**src/rtl/pixel_plotter_pkg.sv**
```systemverilog
// Shared screen geometry, FSM state encoding and framebuffer address helper.
// Pure definitions: no latency or backpressure of its own.
package pixel_plotter_pkg;

    localparam int SCREEN_W  = 160;
    localparam int SCREEN_H  = 120;
    localparam int FB_ADDR_W = 15;
    localparam int FB_SIZE   = 19200;
    localparam int X_W       = 8;
    localparam int Y_W       = 7;

    typedef enum logic [1:0] {
        IDLE  = 2'd0,
        DRAW  = 2'd1,
        CLEAR = 2'd2
    } state_t;

    typedef struct packed {
        logic [Y_W-1:0] y;
        logic [X_W-1:0] x;
    } coord_t;

    // y*160 + x built from shifts so no multiplier is inferred.
    function automatic logic [FB_ADDR_W-1:0] pix_addr(input coord_t c);
        logic [FB_ADDR_W-1:0] yw;
        logic [FB_ADDR_W-1:0] xw;
        yw = FB_ADDR_W'(c.y);
        xw = FB_ADDR_W'(c.x);
        return (yw << 7) + (yw << 5) + xw;
    endfunction

endpackage

```
**src/rtl/pixel_fifo.sv**
```systemverilog
// Generic first-word fall-through queue with synchronous flush.
// Latency: a pushed word is visible on pop_dat the cycle after the push.
// Backpressure: push is taken when not full, or when full with a simultaneous pop.
module pixel_fifo #(
    parameter int WIDTH = 8,
    parameter int DEPTH = 4
) (
    input  logic             Clk,
    input  logic             RESET,
    input  logic             flush,
    input  logic             push,
    input  logic [WIDTH-1:0] push_dat,
    input  logic             pop,
    output logic [WIDTH-1:0] pop_dat,
    output logic             full,
    output logic             empty
);

    localparam int AW = $clog2(DEPTH);

    logic [WIDTH-1:0] mem [DEPTH];
    logic [AW:0]      wr_ptr;
    logic [AW:0]      rd_ptr;
    logic             do_push;
    logic             do_pop;

    assign empty   = (wr_ptr == rd_ptr);
    assign full    = (wr_ptr[AW] != rd_ptr[AW]) && (wr_ptr[AW-1:0] == rd_ptr[AW-1:0]);
    assign do_pop  = pop && !empty;
    assign do_push = push && (!full || do_pop);
    assign pop_dat = mem[rd_ptr[AW-1:0]];

    always_ff @(posedge Clk) begin
        if (RESET || flush) begin
            wr_ptr <= '0;
            rd_ptr <= '0;
        end else begin
            if (do_push) wr_ptr <= wr_ptr + 1'b1;
            if (do_pop)  rd_ptr <= rd_ptr + 1'b1;
        end
    end

    // Storage carries no reset; validity is tracked by the pointers alone.
    always_ff @(posedge Clk) begin
        if (do_push && !flush) mem[wr_ptr[AW-1:0]] <= push_dat;
    end

endmodule

```
**src/rtl/pixel_plotter.sv**
```systemverilog
// Queues pixel writes and streams them, or a full-screen clear, to a framebuffer port (PLOT_CLIP_EN: drop off-screen pixels instead of clamping).
// Latency: pixel accepted at edge k into an idle empty queue is written at edge k+1; clear takes 19200 cycles.
// Backpressure: in_ready low when queue full, while clearing, or while clear_req is asserted.
module pixel_plotter
    import pixel_plotter_pkg::*;
#(
    parameter int COLOR_W    = 3,
    parameter int FIFO_DEPTH = 4
) (
    input  logic                 Clk,
    input  logic                 RESET,
    input  logic                 in_valid,
    output logic                 in_ready,
    input  logic [X_W-1:0]       in_x,
    input  logic [Y_W-1:0]       in_y,
    input  logic [COLOR_W-1:0]   in_color,
    input  logic                 clear_req,
    input  logic [COLOR_W-1:0]   clear_color,
    output logic                 busy,
    output logic                 fb_we,
    output logic [FB_ADDR_W-1:0] fb_addr,
    output logic [COLOR_W-1:0]   fb_data
);

    typedef struct packed {
        logic [COLOR_W-1:0] color;
        coord_t             pos;
    } pix_t;

    state_t                 state;
    state_t                 state_nxt;
    logic [FB_ADDR_W-1:0]   clr_cnt;
    logic [COLOR_W-1:0]     clr_color_q;
    logic                   clear_go;
    logic                   accept;
    logic                   q_push;
    logic                   q_pop;
    logic                   q_full;
    logic                   q_empty;
    pix_t                   q_in;
    pix_t                   q_out;

    assign clear_go = clear_req && (state != CLEAR);
    assign accept   = in_valid && in_ready;

`ifdef PLOT_CLIP_EN
    always_comb begin
        q_in       = '0;
        q_in.color = in_color;
        q_in.pos.x = in_x;
        q_in.pos.y = in_y;
        q_push     = accept && (in_x <= X_W'(SCREEN_W - 1)) && (in_y <= Y_W'(SCREEN_H - 1));
    end
`else
    always_comb begin
        q_in       = '0;
        q_in.color = in_color;
        q_in.pos.x = (in_x > X_W'(SCREEN_W - 1)) ? X_W'(SCREEN_W - 1) : in_x;
        q_in.pos.y = (in_y > Y_W'(SCREEN_H - 1)) ? Y_W'(SCREEN_H - 1) : in_y;
        q_push     = accept;
    end
`endif

    pixel_fifo #(
        .WIDTH (COLOR_W + X_W + Y_W),
        .DEPTH (FIFO_DEPTH)
    ) u_fifo (
        .Clk      (Clk),
        .RESET    (RESET),
        .flush    (clear_go),
        .push     (q_push),
        .push_dat (q_in),
        .pop      (q_pop),
        .pop_dat  (q_out),
        .full     (q_full),
        .empty    (q_empty)
    );

    always_ff @(posedge Clk) begin
        if (RESET) state <= IDLE;
        else       state <= state_nxt;
    end

    always_comb begin
        state_nxt = state;
        unique case (state)
            IDLE:    if (clear_go) state_nxt = CLEAR;
                     else if (!q_empty) state_nxt = DRAW;
            DRAW:    if (clear_go) state_nxt = CLEAR;
                     else if (q_empty) state_nxt = IDLE;
            CLEAR:   if (clr_cnt == FB_ADDR_W'(FB_SIZE - 1)) state_nxt = IDLE;
            default: state_nxt = IDLE;
        endcase
    end

    // Popping is allowed from IDLE as well so a lone pixel skips the IDLE->DRAW cycle.
    always_comb begin
        in_ready = !RESET && !q_full && (state != CLEAR) && !clear_req;
        busy     = !RESET && (!q_empty || (state == CLEAR));
        q_pop    = !RESET && !q_empty && (state != CLEAR) && !clear_req;
    end

    always_ff @(posedge Clk) begin
        if (RESET) begin
            fb_we       <= 1'b0;
            fb_addr     <= '0;
            fb_data     <= '0;
            clr_cnt     <= '0;
            clr_color_q <= '0;
        end else begin
            fb_we <= 1'b0;
            if (clear_go) begin
                clr_cnt     <= '0;
                clr_color_q <= clear_color;
            end else if (state == CLEAR) begin
                fb_we   <= 1'b1;
                fb_addr <= clr_cnt;
                fb_data <= clr_color_q;
                clr_cnt <= clr_cnt + 1'b1;
            end else if (q_pop) begin
                fb_we   <= 1'b1;
                fb_addr <= pix_addr(q_out.pos);
                fb_data <= q_out.color;
            end
        end
    end

endmodule

```
**config.mk**
```make
export PLATFORM = asap7
export DESIGN_NAME = pixel_plotter
export DESIGN_NICKNAME = d
export VERILOG_FILES = /design/src/rtl/pixel_plotter_pkg.sv /design/src/rtl/pixel_fifo.sv /design/src/rtl/pixel_plotter.sv
export SDC_FILE = /design/constraint.sdc
export NUM_CORES = 1
export LEC_CHECK = 0
export ABC_AREA = 1
export BUFFER_PORTS_ARGS = -buffer_cell BUFx2_ASAP7_75t_R
export CORE_ASPECT_RATIO = 0.5
export CORE_UTILIZATION = 25
export CORNER = TC
export DETAILED_ROUTE_END_ITERATION = 8
export SETUP_SLACK_MARGIN = 40.0
export SLEW_MARGIN = 10
export SYNTH_ARGS = -nofsm -noshare
export SYNTH_HDL_FRONTEND = slang
export SYNTH_SLANG_ARGS = --single-unit
```
**constraint.sdc**
```tcl
# times in ps, capacitances in fF
create_clock -name Clk -period 888 [get_ports Clk]
set_input_delay 266.4 -clock Clk [delete_from_list [all_inputs] [get_ports Clk]]
set_output_delay 266.4 -clock Clk [all_outputs]
set_load 0.5 [all_outputs]
```
After elaboration in Yosys (flattened, before gate mapping)
Memories as Yosys holds them, arrays and structs flattened. A register that Yosys moved wholly into a read port is not among the register bits.
Cells that the tools add are included.
- register bits: 45
- memory bits (writable): 72
- output and inout port bits: 21
- memories: 1
- add/sub/neg operators: 5
- magnitude comparators: 2
- equal/unequal tests: 10
- multiplexer cells: 18
- bitwise logic cells: 1
- reductions and logical operators: 26
- memory list (name ; words ; width ; read ports ; clocked after memory_dff ; wr ports ; line ; RTL):
    u_fifo.mem ; 4 ; 18 ; 1 ; 1 ; 1 ; pixel_fifo.sv:21 ; logic [WIDTH-1:0] mem [DEPTH];
- operators with widths (kind ; count):
    two-way mux 15 bit ; 2
    adder 14 x 12 -> 15 bit ; 1
    adder 15 x 1 -> 15 bit (second input constant) ; 1
    adder 15 x 8 -> 15 bit ; 1
    == test 15 bit (second input constant) ; 1
    two-way mux 2 bit ; 7
    logical AND 1 bit ; 13
    > comparator 8 bit (second input constant) ; 1
    two-way mux 8 bit ; 1
    > comparator 7 bit (second input constant) ; 1
    two-way mux 7 bit ; 1
    adder 3 x 1 -> 3 bit (second input constant) ; 2
    two-way mux 3 bit ; 2
    != test 3 x 2 -> 1 bit (second input constant) ; 2
    case mux 2 bit (3 select lines) ; 1
    zero test 1 bit ; 5
    two-way mux 1 bit ; 4
    != test 2 bit (second input constant) ; 2
    == test 3 bit ; 1
    logical OR 1 bit ; 3
    AND reduction 3 bit ; 1
    == test 2 x 1 -> 1 bit (second input constant) ; 1
    == test 2 bit ; 1
    == test 2 bit (second input constant) ; 1
    6 further kinds ; 6

Longest topological paths before layout
Gate-level depths: netlist of the first run.
- depth after elaboration: 11
- mapped depth: 18
- gate-level depth less buffers: 16

Hierarchy
A second synthesis of the first run with hierarchy kept.
- cell total of the unflattened synthesis: 899
- area, all modules: 111.450 um^2
- by module, submodules not included (module ; times used ; cells an instance ; area each (um^2) ; sequential area each (um^2)):
    pixel_fifo ; 1 ; 565 ; 74.154 ; 23.328
    pixel_plotter ; 1 ; 334 ; 37.296 ; 11.372

Least setup slack after synthesis of the first run
OpenSTA, ideal clock, no wires.
- path kind: input to output
- start: input RESET
- end: output in_ready
- data arrival time: 339.1 ps
- data required time: 621.6 ps
- slack: 282.5 ps
- stages on the path: 3
- buffers on the path: 0
- cells stage by stage: INVx1 -> AND3x4 -> OA21x2
- cells in the longest elaborated chain, start to end: 4
- RTL lines (item ; line ; RTL):
    from (decl) ; pixel_plotter.sv:11 ; input logic RESET,
    zero test 1 bit ; pixel_plotter.sv:98 ; in_ready = !RESET && !q_full && (state != CLEAR) && !clear_req;
    logical AND 1 bit (3 in series) ; pixel_plotter.sv:98 ;
    to (decl) ; pixel_plotter.sv:13 ; output logic in_ready,
No other way between the ends.

Worst setup path after layout of the first run
Same ends and word-level chain as after synthesis.

==> results of run 1 <==
==> per-layer routing <==
metal  track usage [%]  up-vias  wire [µm]
M1                   -     2562          -
M2                10.6     3394        768
M3                9.80      200        875
M4                1.33       61         84
M5                1.31        0         65
M6                   0        0          0
M7                   0        -          0
==> area by class of cell <==
type / instances / area, µm²
Multi-Input combinational cell: 522 / 53.5
Fill cell: 1679 / 273
Clock inverter: 7 / 1.18
Sequential cell: 119 / 34.7
Inverter: 83 / 4.18
Clock buffer: 24 / 7.20
Timing Repair Buffer: 48 / 3.54
Tap cell: 128 / 3.73
==> how the worst max path moves through the flow <==
stage / start / end / slack [ps] / depth (start not counted)
floorplan: RESET / in_ready / 282 / 3
global placement: RESET / in_ready / 162 / 5
detailed placement: RESET / in_ready / 159 / 5
CTS: RESET / in_ready / 159 / 5
global route: RESET / in_ready / 148 / 5
finish: RESET / in_ready / 156 / 5
==> cells in the mapped netlist, types with 2 or more instances <==
| library cell | count |
|---|---|
| AOI211x1_ASAP7_75t_R | 3 |
| INVx1_ASAP7_75t_R | 75 |
| BUFx2_ASAP7_75t_R | 11 |
| FAx1_ASAP7_75t_R | 2 |
| BUFx3_ASAP7_75t_R | 9 |
| OR3x1_ASAP7_75t_R | 13 |
| NAND3x1_ASAP7_75t_R | 2 |
| OAI21x1_ASAP7_75t_R | 54 |
| OA21x2_ASAP7_75t_R | 18 |
| OAI22x1_ASAP7_75t_R | 7 |
| AOI21x1_ASAP7_75t_R | 36 |
| NAND2x1_ASAP7_75t_R | 63 |
| AND2x2_ASAP7_75t_R | 15 |
| XOR2x2_ASAP7_75t_R | 2 |
| INVx2_ASAP7_75t_R | 5 |
| AND2x4_ASAP7_75t_R | 3 |
| NOR2x2_ASAP7_75t_R | 22 |
| AO21x1_ASAP7_75t_R | 98 |
| OR2x2_ASAP7_75t_R | 4 |
| BUFx12f_ASAP7_75t_R | 4 |
| AOI221x1_ASAP7_75t_R | 3 |
| NAND2x2_ASAP7_75t_R | 7 |
| AND3x1_ASAP7_75t_R | 23 |
| DFFHQNx1_ASAP7_75t_R | 119 |
| AO32x1_ASAP7_75t_R | 9 |
| NOR2x1_ASAP7_75t_R | 116 |
| AOI22x1_ASAP7_75t_R | 4 |
| OA211x2_ASAP7_75t_R | 6 |
| BUFx4f_ASAP7_75t_R | 3 |
| BUFx6f_ASAP7_75t_R | 5 |
| XNOR2x2_ASAP7_75t_R | 3 |
| NOR3x1_ASAP7_75t_R | 2 |
==> power by group through the flow <==
stage | registers (W) | clock network [W] | logic, W
after floorplan | 0.000192 | 0 | 0.000111
after global placement | 0.000193 | 0 | 0.000122
after detailed placement | 0.000193 | 0 | 0.000124
after CTS | 0.000189 | 0.000264 | 0.000124
after global routing | 0.000189 | 0.000269 | 0.000130
final | 0.000189 | 0.000262 | 0.000123
==> logic make-up (layout without fill, tap and decap cells) <==
kind of cell,after synthesis,in the layout
and+or+nand+nor,274,274
adders and majority gates,2,2
buffers and inverters,116,162
xor gates and xnor gates,6,6
DFF,119,119
AOI/OAI and AO/OA,240,240
==> stage by stage <==
stage	std cells	hold WS (ps)	setup WS, ps	power, W	util [%]
2_1_floorplan	757	52.0	282	0.000303	-
3_3_place_gp	900	53.0	162	0.000315	26.1
3_5_place_dp	900	53.4	159	0.000317	26.1
4_1_cts	931	53.5	159	0.000577	28.3
5_1_grt	931	54.9	148	0.000589	28.3
6_report	931	53.2	156	0.000574	28.3
==> state kept, by name (all words and copies together), names as in the netlist, named ones only <==
register and flops:
state 2, u_fifo.rd_ptr 3, fb_we 1, clr_color_q 3, fb_data 3, fb_addr 15
u_fifo.mem 72, u_fifo.wr_ptr 3, clr_cnt 15
==> results by group, run 1 <==
Synthesis
  • Share of flip-flops with an asynchronous set or reset after synthesis: 0%
  • Library cells used by synthesis: 43
  • Synthesis-stage register bit count: 119
  • Combinational family with the most area after synthesis: simple AND/OR/NAND/NOR gates
  • Register area share after synthesis: 36.0%
  • Synth top area cells: DFFHQNx1_ASAP7_75t_R, NOR2x1_ASAP7_75t_R, AO21x1_ASAP7_75t_R
  • Post-Syn Nets: 784
  • Post-synthesis adder-cell area fraction: less than 1%
  • Number of warnings issued by yosys: 1
  • Main flop type after synthesis: DFFHQNx1_ASAP7_75t_R
  • Post-Synthesis Cell Area: 96.3 µm²
  • Cells after Synth: approximately 760
  • Parity-gate share of the synthesized area counting xor and xnor cells: under 10%
  • Average footprint of a synthesized cell: around 0.13 µm²
  • Basic-gate share of the synthesized area counting and, or, nand and nor cells: 27.3%
  • Proportion of netlist area held by the largest area contributor: a little over a third
  • Synthesized-area fraction occupied by ao, oa, aoi and oai cells: 26.8%
  • Largest area contributor in the netlist: DFFHQNx1_ASAP7_75t_R

Worst setup path
  • Crit path top cell by count: BUFx2_ASAP7_75t_R
  • Top delay family on crit path: buffers and inverters
  • Endpoint of the lowest-slack register-to-register path: fb_addr[12]$_SDFFE_PP0P_
  • WP data required: 622 ps
  • Classification of the worst setup path: in2out
  • Buffers plus inverters on the worst setup path: 3
  • Number of cells on the worst reg-to-reg path: 14
  • Signal arrival time at the worst endpoint: between 400 and 500 ps
  • Critical path cell sequence: BUFx2, INVx1, AND3x4, OA21x2, BUFx2
  • Setup slack, reg-to-reg: between 200 and 300 ps
  • Endpoint kind of the worst setup timing path: output port
  • Cell with the largest stage delay on the worst path: INVx1_ASAP7_75t_R
  • Worst-path fanout max: 14
  • Worst setup SP type: input port
  • Largest stage delay on the critical path: between 50 and 60 ps

Placed design
  • HPWL reported at the end of detailed placement: approximately 1300 µm
  • Area after DPL: about 100 µm²
  • Port bufs: 45
  • Final weighted congestion of routability-driven global placement: around 0.53

Detailed routing
  • First-pass DRT Iterations: 3
  • Routed via count divided by cell count: ~6.7
  • Total detailed-routing wirelength: 1790 µm
  • DR iter-0 viols: 80
  • Total via count in the routed design: a little over 6,000
  • Number of remaining DRC errors: 0
  • Average detailed-routed wire length per instance: around 1.9 µm
  • Number of nets with antenna violations after routing: 0

Finish
  • Antenna diodes: 0
  • Commonest non-fill, non-tap cell in the layout: DFFHQNx1_ASAP7_75t_R
  • Share of cells above drive strength 1: 21.3%
  • Most frequent cells in the layout: DFFHQNx1_ASAP7_75t_R, NOR2x1_ASAP7_75t_R, AO21x1_ASAP7_75t_R, INVx1_ASAP7_75t_R, NAND2x1_ASAP7_75t_R
  • Area growth from synthesis to layout: 12.2%
  • Post-route cell area: 108 µm²
  • Final #Nets: between 800 and 900

Floorplanning
  • Boundary pin count: 46
  • Standard-cell row count: 51
  • Die width: a little under 30 µm
  • Core Box Area: between 300 and 400 µm²
  • Y dimension of the die: approximately 16 µm
  • Area enclosed by the die boundary: ~470 µm²
  • Initial Utilization: between 20 and 30%

Pwr
  • Power density relative to cell area: roughly 5300 nW/µm²
  • Net switching fraction of the power: between 20% and 30%
  • Net load switching power: approximately 0.00017 W
  • Share of total power in sequential cells: between 30 and 40%
  • Pleak: 96.7 nW
  • Peak supply drop: 2.11 mV
  • Clk pwr share: between 40% and 50%
  • Internal power contribution: around 0.0004 W
  • Combinational share of power: between 20% and 30%

Timing
  • Total negative slack: 0 ps
  • Number of failing hold endpoints at the final stage: 0
  • Maximum clock skew at final layout: a little under 20 ps
  • Period utilisation layout: 82.4%
  • F_max: 1370 MHz
  • Final Max Tran Viols: 0
  • Slew HR: between 30% and 40%
  • Worst Max-Slew Pin Slew: approximately 220 ps
  • Time the worst path needs with I/O delays and setup: between 700 and 800 ps
  • Setup repair after global routing missed its margin: false
  • Setup Viol. Count Final: 0

Global routing
  • Maximum number of pins on one net before global-route repair: 38
  • Number of global-route vias before repair: around 6,000
  • Wire length of the first global-routing pass: 2880 µm
  • All-layer global routing usage: approximately 4.8%
  • Aggregate global routing overflow: 0

Outcome
  • Result of the run: completed

Min path
  • Hold Crit Endpoint: u_fifo.mem[0][6]$_DFFE_PP_
  • Worst Min Path Start: u_fifo.mem[0][6]$_DFFE_PP_
  • Min-delay worst type: reg2reg
  • Cells on Worst Hold Path: 1

CTS
  • Clock tree from TritonCTS: built
  • Clock latency at the later pin of the worst-skew pair: around 88 ps
  • # clock sinks: approximately 120
  • Number of H-tree levels: 4
  • Hold Buf Count CTS: 0
  • CTS clk-pin slew, worst paths: approximately 13 ps
  • Number of gates resized after cts: 0
  • TritonCTS Buffers: 17
  • Root Driver: BUFx8_ASAP7_75t_R
  • Post CTS Setup Buffer Count: 0
  • Max clock buf depth: 2

Job
  • Max capacitance violation total: 0
(Power assumes the default switching activity.)
==> run 2: changes to the inputs <==
Settings changed: ABC_AREA 1 to 0.
Clock period 888 ps to 720 ps, I/O delays scaled along.
==> results by group, run 2 <==
Synthesis
  • Average footprint of a synthesized cell: 0.133 µm²
  • Cell with the most instances after synthesis: DFFHQNx1_ASAP7_75t_R
  • Post-Synthesis Cell Area: just over 90 µm²
  • Register area share after synthesis: 38.2%
  • Cells after Synth: roughly 700
  • Synthesis-stage register bit count: between 100 and 150
  • Most instantiated cells after synthesis: DFFHQNx1_ASAP7_75t_R, NAND2x1_ASAP7_75t_R, OA21x2_ASAP7_75t_R, INVx1_ASAP7_75t_R, AND2x2_ASAP7_75t_R
  • Share of flip-flops with an asynchronous set or reset after synthesis: 0%
  • Library cells used by synthesis: 41
  • Number of warnings issued by yosys: 1
  • Post-Syn Nets: 709
  • Largest area contributor in the netlist: DFFHQNx1_ASAP7_75t_R
  • Synth top area cells: DFFHQNx1_ASAP7_75t_R, NAND2x1_ASAP7_75t_R, OA21x2_ASAP7_75t_R
  • Proportion of netlist area held by the largest area contributor: between 30% and 40%
  • Main flop type after synthesis: DFFHQNx1_ASAP7_75t_R

Global routing
  • Maximum number of pins on one net before global-route repair: 39
  • All-layer global routing usage: roughly 4.7%
  • Wire length of the first global-routing pass: around 2700 µm
  • Aggregate global routing overflow: 0
  • Number of global-route vias before repair: about 5,300

Outcome
  • Result of the run: completed

Finish
  • Share of cells above drive strength 1: between 40% and 50%
  • Post-route cell area: 101 µm²
  • Commonest non-fill, non-tap cell in the layout: DFFHQNx1_ASAP7_75t_R
  • Non-filler instance count after layout: between 800 and 900
  • Max FFs per register: 72
  • Area growth from synthesis to layout: 11.6%
  • Antenna diodes: 0
  • Most frequent cells in the layout: DFFHQNx1_ASAP7_75t_R, NAND2x1_ASAP7_75t_R, OA21x2_ASAP7_75t_R, INVx1_ASAP7_75t_R, BUFx2_ASAP7_75t_R
  • Final #Nets: around 730

Detailed routing
  • Number of nets with antenna violations after routing: 0
  • Total detailed-routing wirelength: 1680 µm
  • First-pass DRT Iterations: 3
  • Number of remaining DRC errors: 0
  • Total via count in the routed design: between 5,000 and 6,000
  • Average detailed-routed wire length per instance: roughly 2 µm
  • DR iter-0 viols: between 100 and 150
  • Routed via count divided by cell count: between 6 and 7

CTS
  • Number of H-tree levels: 4
  • Max clock buf depth: 2
  • CTS clk-pin slew, worst paths: approximately 12 ps
  • Number of gates resized after cts: 0
  • Hold Buf Count CTS: 0
  • Root Driver: BUFx8_ASAP7_75t_R
  • TritonCTS Buffers: 17
  • # clock sinks: about 120
  • Clock latency at the later pin of the worst-skew pair: between 70 and 80 ps
  • Post CTS Setup Buffer Count: 0
  • Clock tree from TritonCTS: built

Pwr
  • Peak supply drop: roughly 2.2 mV
  • Power density relative to cell area: 6390 nW/µm²
  • Overall power: 0.000648 W
  • Pleak: between 90 and 100 nW

Min path
  • Hold Crit Endpoint: fb_data[2]$_SDFFE_PP0P_
  • Cells on Worst Hold Path: 1
  • Min-delay worst type: reg2reg
  • Worst Min Path Start: fb_data[2]$_SDFFE_PP0P_

Placed design
  • Final weighted congestion of routability-driven global placement: between 0.5 and 0.6
  • HPWL reported at the end of detailed placement: about 1200 µm
  • Placed insts: around 800
  • Area after DPL: approximately 94 µm²
  • Port bufs: 45

Floorplanning
  • Y dimension of the die: between 15 and 20 µm
  • Core Box Area: between 300 and 400 µm²
  • Area enclosed by the die boundary: around 450 µm²
  • Boundary pin count: 46
  • Die width: approximately 29 µm
  • Initial Utilization: between 20% and 30%
  • Standard-cell row count: 49

Job
  • Max capacitance violation total: 0

Timing
  • Hold slack: 53.4 ps
  • Slew HR: 41.3%
  • Worst Max-Slew Pin Slew: 188 ps
  • Maximum clock skew at final layout: roughly 7 ps
  • F_max: around 1700 MHz
  • Time the worst path needs with I/O delays and setup: between 500 and 600 ps
  • Total negative slack: 0 ps
  • Setup Viol. Count Final: 0
  • Period utilisation layout: about 80%
  • Number of failing hold endpoints at the final stage: 0
  • Setup repair after global routing missed its margin: false
  • Final Max Tran Viols: 0

Worst setup path
  • Worst-path fanout max: 14
  • WP data required: 504 ps
  • Number of cells on the worst reg-to-reg path: 12
  • Signal arrival time at the worst endpoint: 372 ps
  • Classification of the worst setup path: in2out
  • Worst setup SP type: input port
  • Endpoint kind of the worst setup timing path: output port
  • Endpoint of the lowest-slack register-to-register path: fb_addr[12]$_SDFFE_PP0P_
  • Setup slack, reg-to-reg: roughly 140 ps
## run 2: cell count changes after synthesis, moves of 27 or more
cell | before | now
AO21x1_ASAP7_75t_R | 98 | 25
AOI21x1_ASAP7_75t_R | 36 | 6
NAND2x1_ASAP7_75t_R | 63 | 116
OA21x2_ASAP7_75t_R | 18 | 86
OAI21x1_ASAP7_75t_R | 54 | 11
NOR2x1_ASAP7_75t_R | 116 | 17
AND2x2_ASAP7_75t_R | 15 | 42
## run 2: metal layers
metal | global-route usage (%) | up-vias | wire (µm)
M7 | 0 | - | 0
M6 | 0 | 0 | 0
M5 | 1.64 | 0 | 64
M4 | 1.20 | 64 | 67
M3 | 9.38 | 175 | 839
M2 | 10.4 | 3132 | 708
M1 | - | 2339 | -
## run 2: how the worst max path moves through the flow
stage,from,to,slack (ps),cells past startpoint
floorplan,register,fb_addr[12]$_SDFFE_PP0P_,160,16
global placement,RESET,busy,139,4
detailed placement,RESET,busy,136,4
CTS,RESET,busy,135,4
global route,register,fb_addr[12]$_SDFFE_PP0P_,115,12
finish,RESET,busy,132,4
## run 2: power by group
| part | switching (W) | internal (W) |
|---|---|---|
| Clock | 0.000105 | 0.000179 |
| Sequential | 0.00000917 | 0.000216 |
| Combinational | 0.0000674 | 0.0000709 |
## run 2: logic make-up (layout without fill, tap and decap cells)
group                      after synthesis  in the layout  share of synthesized area (%)
and+or+nand+nor                        251            251                           25.1
adders and majority gates                4              4                          0.738
AOI/OAI and AO/OA                      195            195                           25.5
buffers and inverters                   93            130                           6.93
DFF                                    119            119                           38.2
xor gates and xnor gates                20             20                           3.54
## run 2: area by class of cell
class                           count  area, µm²
Inverter                           51       2.35
Multi-Input combinational cell    470       49.9
Timing Repair Buffer               48       3.54
Fill cell                        1530        254
Sequential cell                   119       34.7
Tap cell                          123       3.59
Clock buffer                       20       5.83
Clock inverter                     11       1.49
## run 2: critical path: stages
cell                delay [ps]
BUFx2_ASAP7_75t_R           37
INVx1_ASAP7_75t_R           60
OA21x2_ASAP7_75t_R          35
BUFx2_ASAP7_75t_R           18
## run 2: stage by stage
step	setup WS, ps	utilization (%)
final	132	28.5
after global routing	115	28.5
after CTS	135	28.5
after detailed placement	136	26.4
after global placement	139	26.4
after floorplan	160	-
==> run 3: changes to the inputs <==
Clock period 720 ps to 500 ps, I/O delays scaled along.
==> results by group, run 3 (synthesis gave the netlist of run 2 again) <==
Detailed routing
  • M3 WL post-DR: approximately 800 µm
  • Total via count in the routed design: around 5,800
  • Number of remaining DRC errors: 0
  • Routed via count divided by cell count: 6.70
  • DR iter-0 viols: between 150 and 200
  • Average detailed-routed wire length per instance: 1.96 µm
  • Number of nets with antenna violations after routing: 0
  • M4 WL: ~86 µm
  • Post-route M2 wirelength: between 700 and 800 µm
  • Total detailed-routing wirelength: 1690 µm
  • First-pass DRT Iterations: 3

Timing
  • Total negative slack: 0 ps
  • Period utilisation layout: roughly nine tenths
  • F_max: ~2200 MHz
  • Number of failing hold endpoints at the final stage: 0
  • Worst Max-Slew Pin Slew: 136 ps
  • Final worst slack: approximately 47 ps
  • Hold slack: 53.5 ps
  • Final Max Tran Viols: 0
  • Time the worst path needs with I/O delays and setup: 453 ps
  • Setup Viol. Count Final: 0
  • Slew HR: between 50% and 60%
  • Setup repair after global routing missed its margin: true
  • Maximum clock skew at final layout: about 5.6 ps

CTS
  • Root Driver: BUFx8_ASAP7_75t_R
  • CTS clk-pin slew, worst paths: approximately 11 ps
  • Clock tree from TritonCTS: built
  • Hold Buf Count CTS: 0
  • Max clock buf depth: 2
  • Number of H-tree levels: 4
  • TritonCTS Buffers: 17
  • # clock sinks: 119
  • Clock latency at the later pin of the worst-skew pair: around 77 ps

Outcome
  • Result of the run: completed

Pwr
  • Clk pwr share: 44.5%
  • Peak supply drop: ~3 mV
  • Net switching fraction of the power: 25.3%
  • Net load switching power: 0.000247 W
  • Internal power contribution: 0.000726 W
  • Share of total power in sequential cells: approximately 34%
  • Combinational share of power: between 20% and 30%
  • Power density relative to cell area: 9330 nW/µm²
  • Pleak: just over 100 nW

Placed design
  • Final weighted congestion of routability-driven global placement: 0.535
  • HPWL reported at the end of detailed placement: about 1200 µm
  • Minimum setup slack after placement: 13.9 ps
  • Placed insts: roughly 830
  • Port bufs: 45

Finish
  • Share of cells above drive strength 1: between 40 and 50%
  • Antenna diodes: 0
  • Non-filler instance count after layout: 864
  • Commonest non-fill, non-tap cell in the layout: DFFHQNx1_ASAP7_75t_R
  • Most frequent cells in the layout: DFFHQNx1_ASAP7_75t_R, NAND2x1_ASAP7_75t_R, OA21x2_ASAP7_75t_R, INVx1_ASAP7_75t_R, BUFx2_ASAP7_75t_R
  • Max FFs per register: a little over 70
  • Area growth from synthesis to layout: 14.8%
  • Final #Nets: roughly 760

Floorplanning
  • Die width: 29.0 µm
  • Boundary pin count: 46
  • Area enclosed by the die boundary: ~450 µm²
  • Initial Utilization: 25.6%
  • Standard-cell row count: 49
  • Core Box Area: approximately 360 µm²
  • Y dimension of the die: about 15 µm

Worst setup path
  • Worst setup SP type: register
  • WP data required: ~560 ps
  • Worst-path fanout max: 22
  • Endpoint kind of the worst setup timing path: register
  • Signal arrival time at the worst endpoint: ~500 ps
  • Classification of the worst setup path: reg2reg

Job
  • Max capacitance violation total: 0

Global routing
  • Number of global-route vias before repair: 5,514
  • Wire length of the first global-routing pass: between 2000 and 3000 µm
  • Aggregate global routing overflow: 0
  • All-layer global routing usage: approximately 4.7%
  • Maximum number of pins on one net before global-route repair: 37

Min path
  • Min-delay worst type: reg2reg
run 3: changes by cell type in the layout (fill, tap and decap cells not counted), moves of 2 or more:
cell                      change
NAND2x1_ASAP7_75t_R           -2
BUFx10_ASAP7_75t_R            +3
AND2x4_ASAP7_75t_R            +4
AND2x2_ASAP7_75t_R            -4
BUFx3_ASAP7_75t_R            +15
CKINVDCx5p33_ASAP7_75t_R      -2
BUFx6f_ASAP7_75t_R            +7
BUFx2_ASAP7_75t_R             +3
NAND2x2_ASAP7_75t_R           +2
INVx5_ASAP7_75t_R             -3
run 3: area by class of cell:
class                      count  area [µm²]
tap                          123        3.59
fill                        1517         251
sequential                   119        34.7
clock buffer                  27        7.10
multi-input combinational    470        50.3
inverter                      51        2.36
clock inverter                 3       0.277
timing repair buffer          71        5.99
run 3: layer usage:
metal  GRT usage (%)  share of wire [%]  up-vias
M7                 0                  0        -
M6                 0                  0        0
M5              1.71                3.8        0
M4              1.19                5.1       60
M3              9.32                 49      187
M2              10.5                 42     3157
M1                 -                  -     2381
run 3: worst paths after layout:
path / end / slack [ps] / depth (start not counted) / from
hold / removal: fb_data[1]$_SDFFE_PP0P_ / 54 / 1 / fb_data[1]$_SDFFE_PP0P_
hold reg to reg: fb_data[1]$_SDFFE_PP0P_ / 54 / 1 / fb_data[1]$_SDFFE_PP0P_
setup reg to reg: fb_addr[12]$_SDFFE_PP0P_ / 47 / 14 / register
setup / recovery: fb_addr[12]$_SDFFE_PP0P_ / 47 / 14 / register
run 3: through the flow:
| stage | utilization [%] | power [W] | instance area, µm² |
|---|---|---|---|
| detailed placement | 26.9 | 0.000537 | 95.8 |
| finish | 29.3 | 0.000973 | 104 |
| floorplan | - | 0.000510 | 91.4 |
| global route | 29.3 | 0.000997 | 104 |
| CTS | 29.0 | 0.000967 | 103 |
| global placement | 26.9 | 0.000535 | 95.8 |
run 3: critical path, cell delays in order, from the launching register on:
cell	delay (ps)
DFFHQNx2_ASAP7_75t_R	63
BUFx6f_ASAP7_75t_R	29
BUFx6f_ASAP7_75t_R	28
NAND2x1_ASAP7_75t_R	14
OA211x2_ASAP7_75t_R	32
NOR2x2_ASAP7_75t_R	16
XNOR2x2_ASAP7_75t_R	34
NOR2x1_ASAP7_75t_R	15
FAx1_ASAP7_75t_R	31
INVx1_ASAP7_75t_R	16
OA211x2_ASAP7_75t_R	37
AO221x2_ASAP7_75t_R	42
AO221x1_ASAP7_75t_R	36
NAND2x1_ASAP7_75t_R	15
AO211x2_ASAP7_75t_R	28
run 3: power by group through the flow:
| stage | combinational (W) | sequential (W) | clock, W |
|---|---|---|---|
| floorplan | 0.000179 | 0.000331 | 0 |
| global placement | 0.000203 | 0.000332 | 0 |
| detailed placement | 0.000204 | 0.000332 | 0 |
| CTS | 0.000205 | 0.000326 | 0.000437 |
| global route | 0.000225 | 0.000326 | 0.000446 |
| finish | 0.000214 | 0.000326 | 0.000433 |
run 3: repair_timing:
item | CTS | global route
resized for setup | 0 | 10
setup endpoints to repair | 2 | 2
pin swaps | 0 | 2
hold endpoints to repair | 0 | 0
gates cloned | 0 | 1
setup buffers | 1 | 6
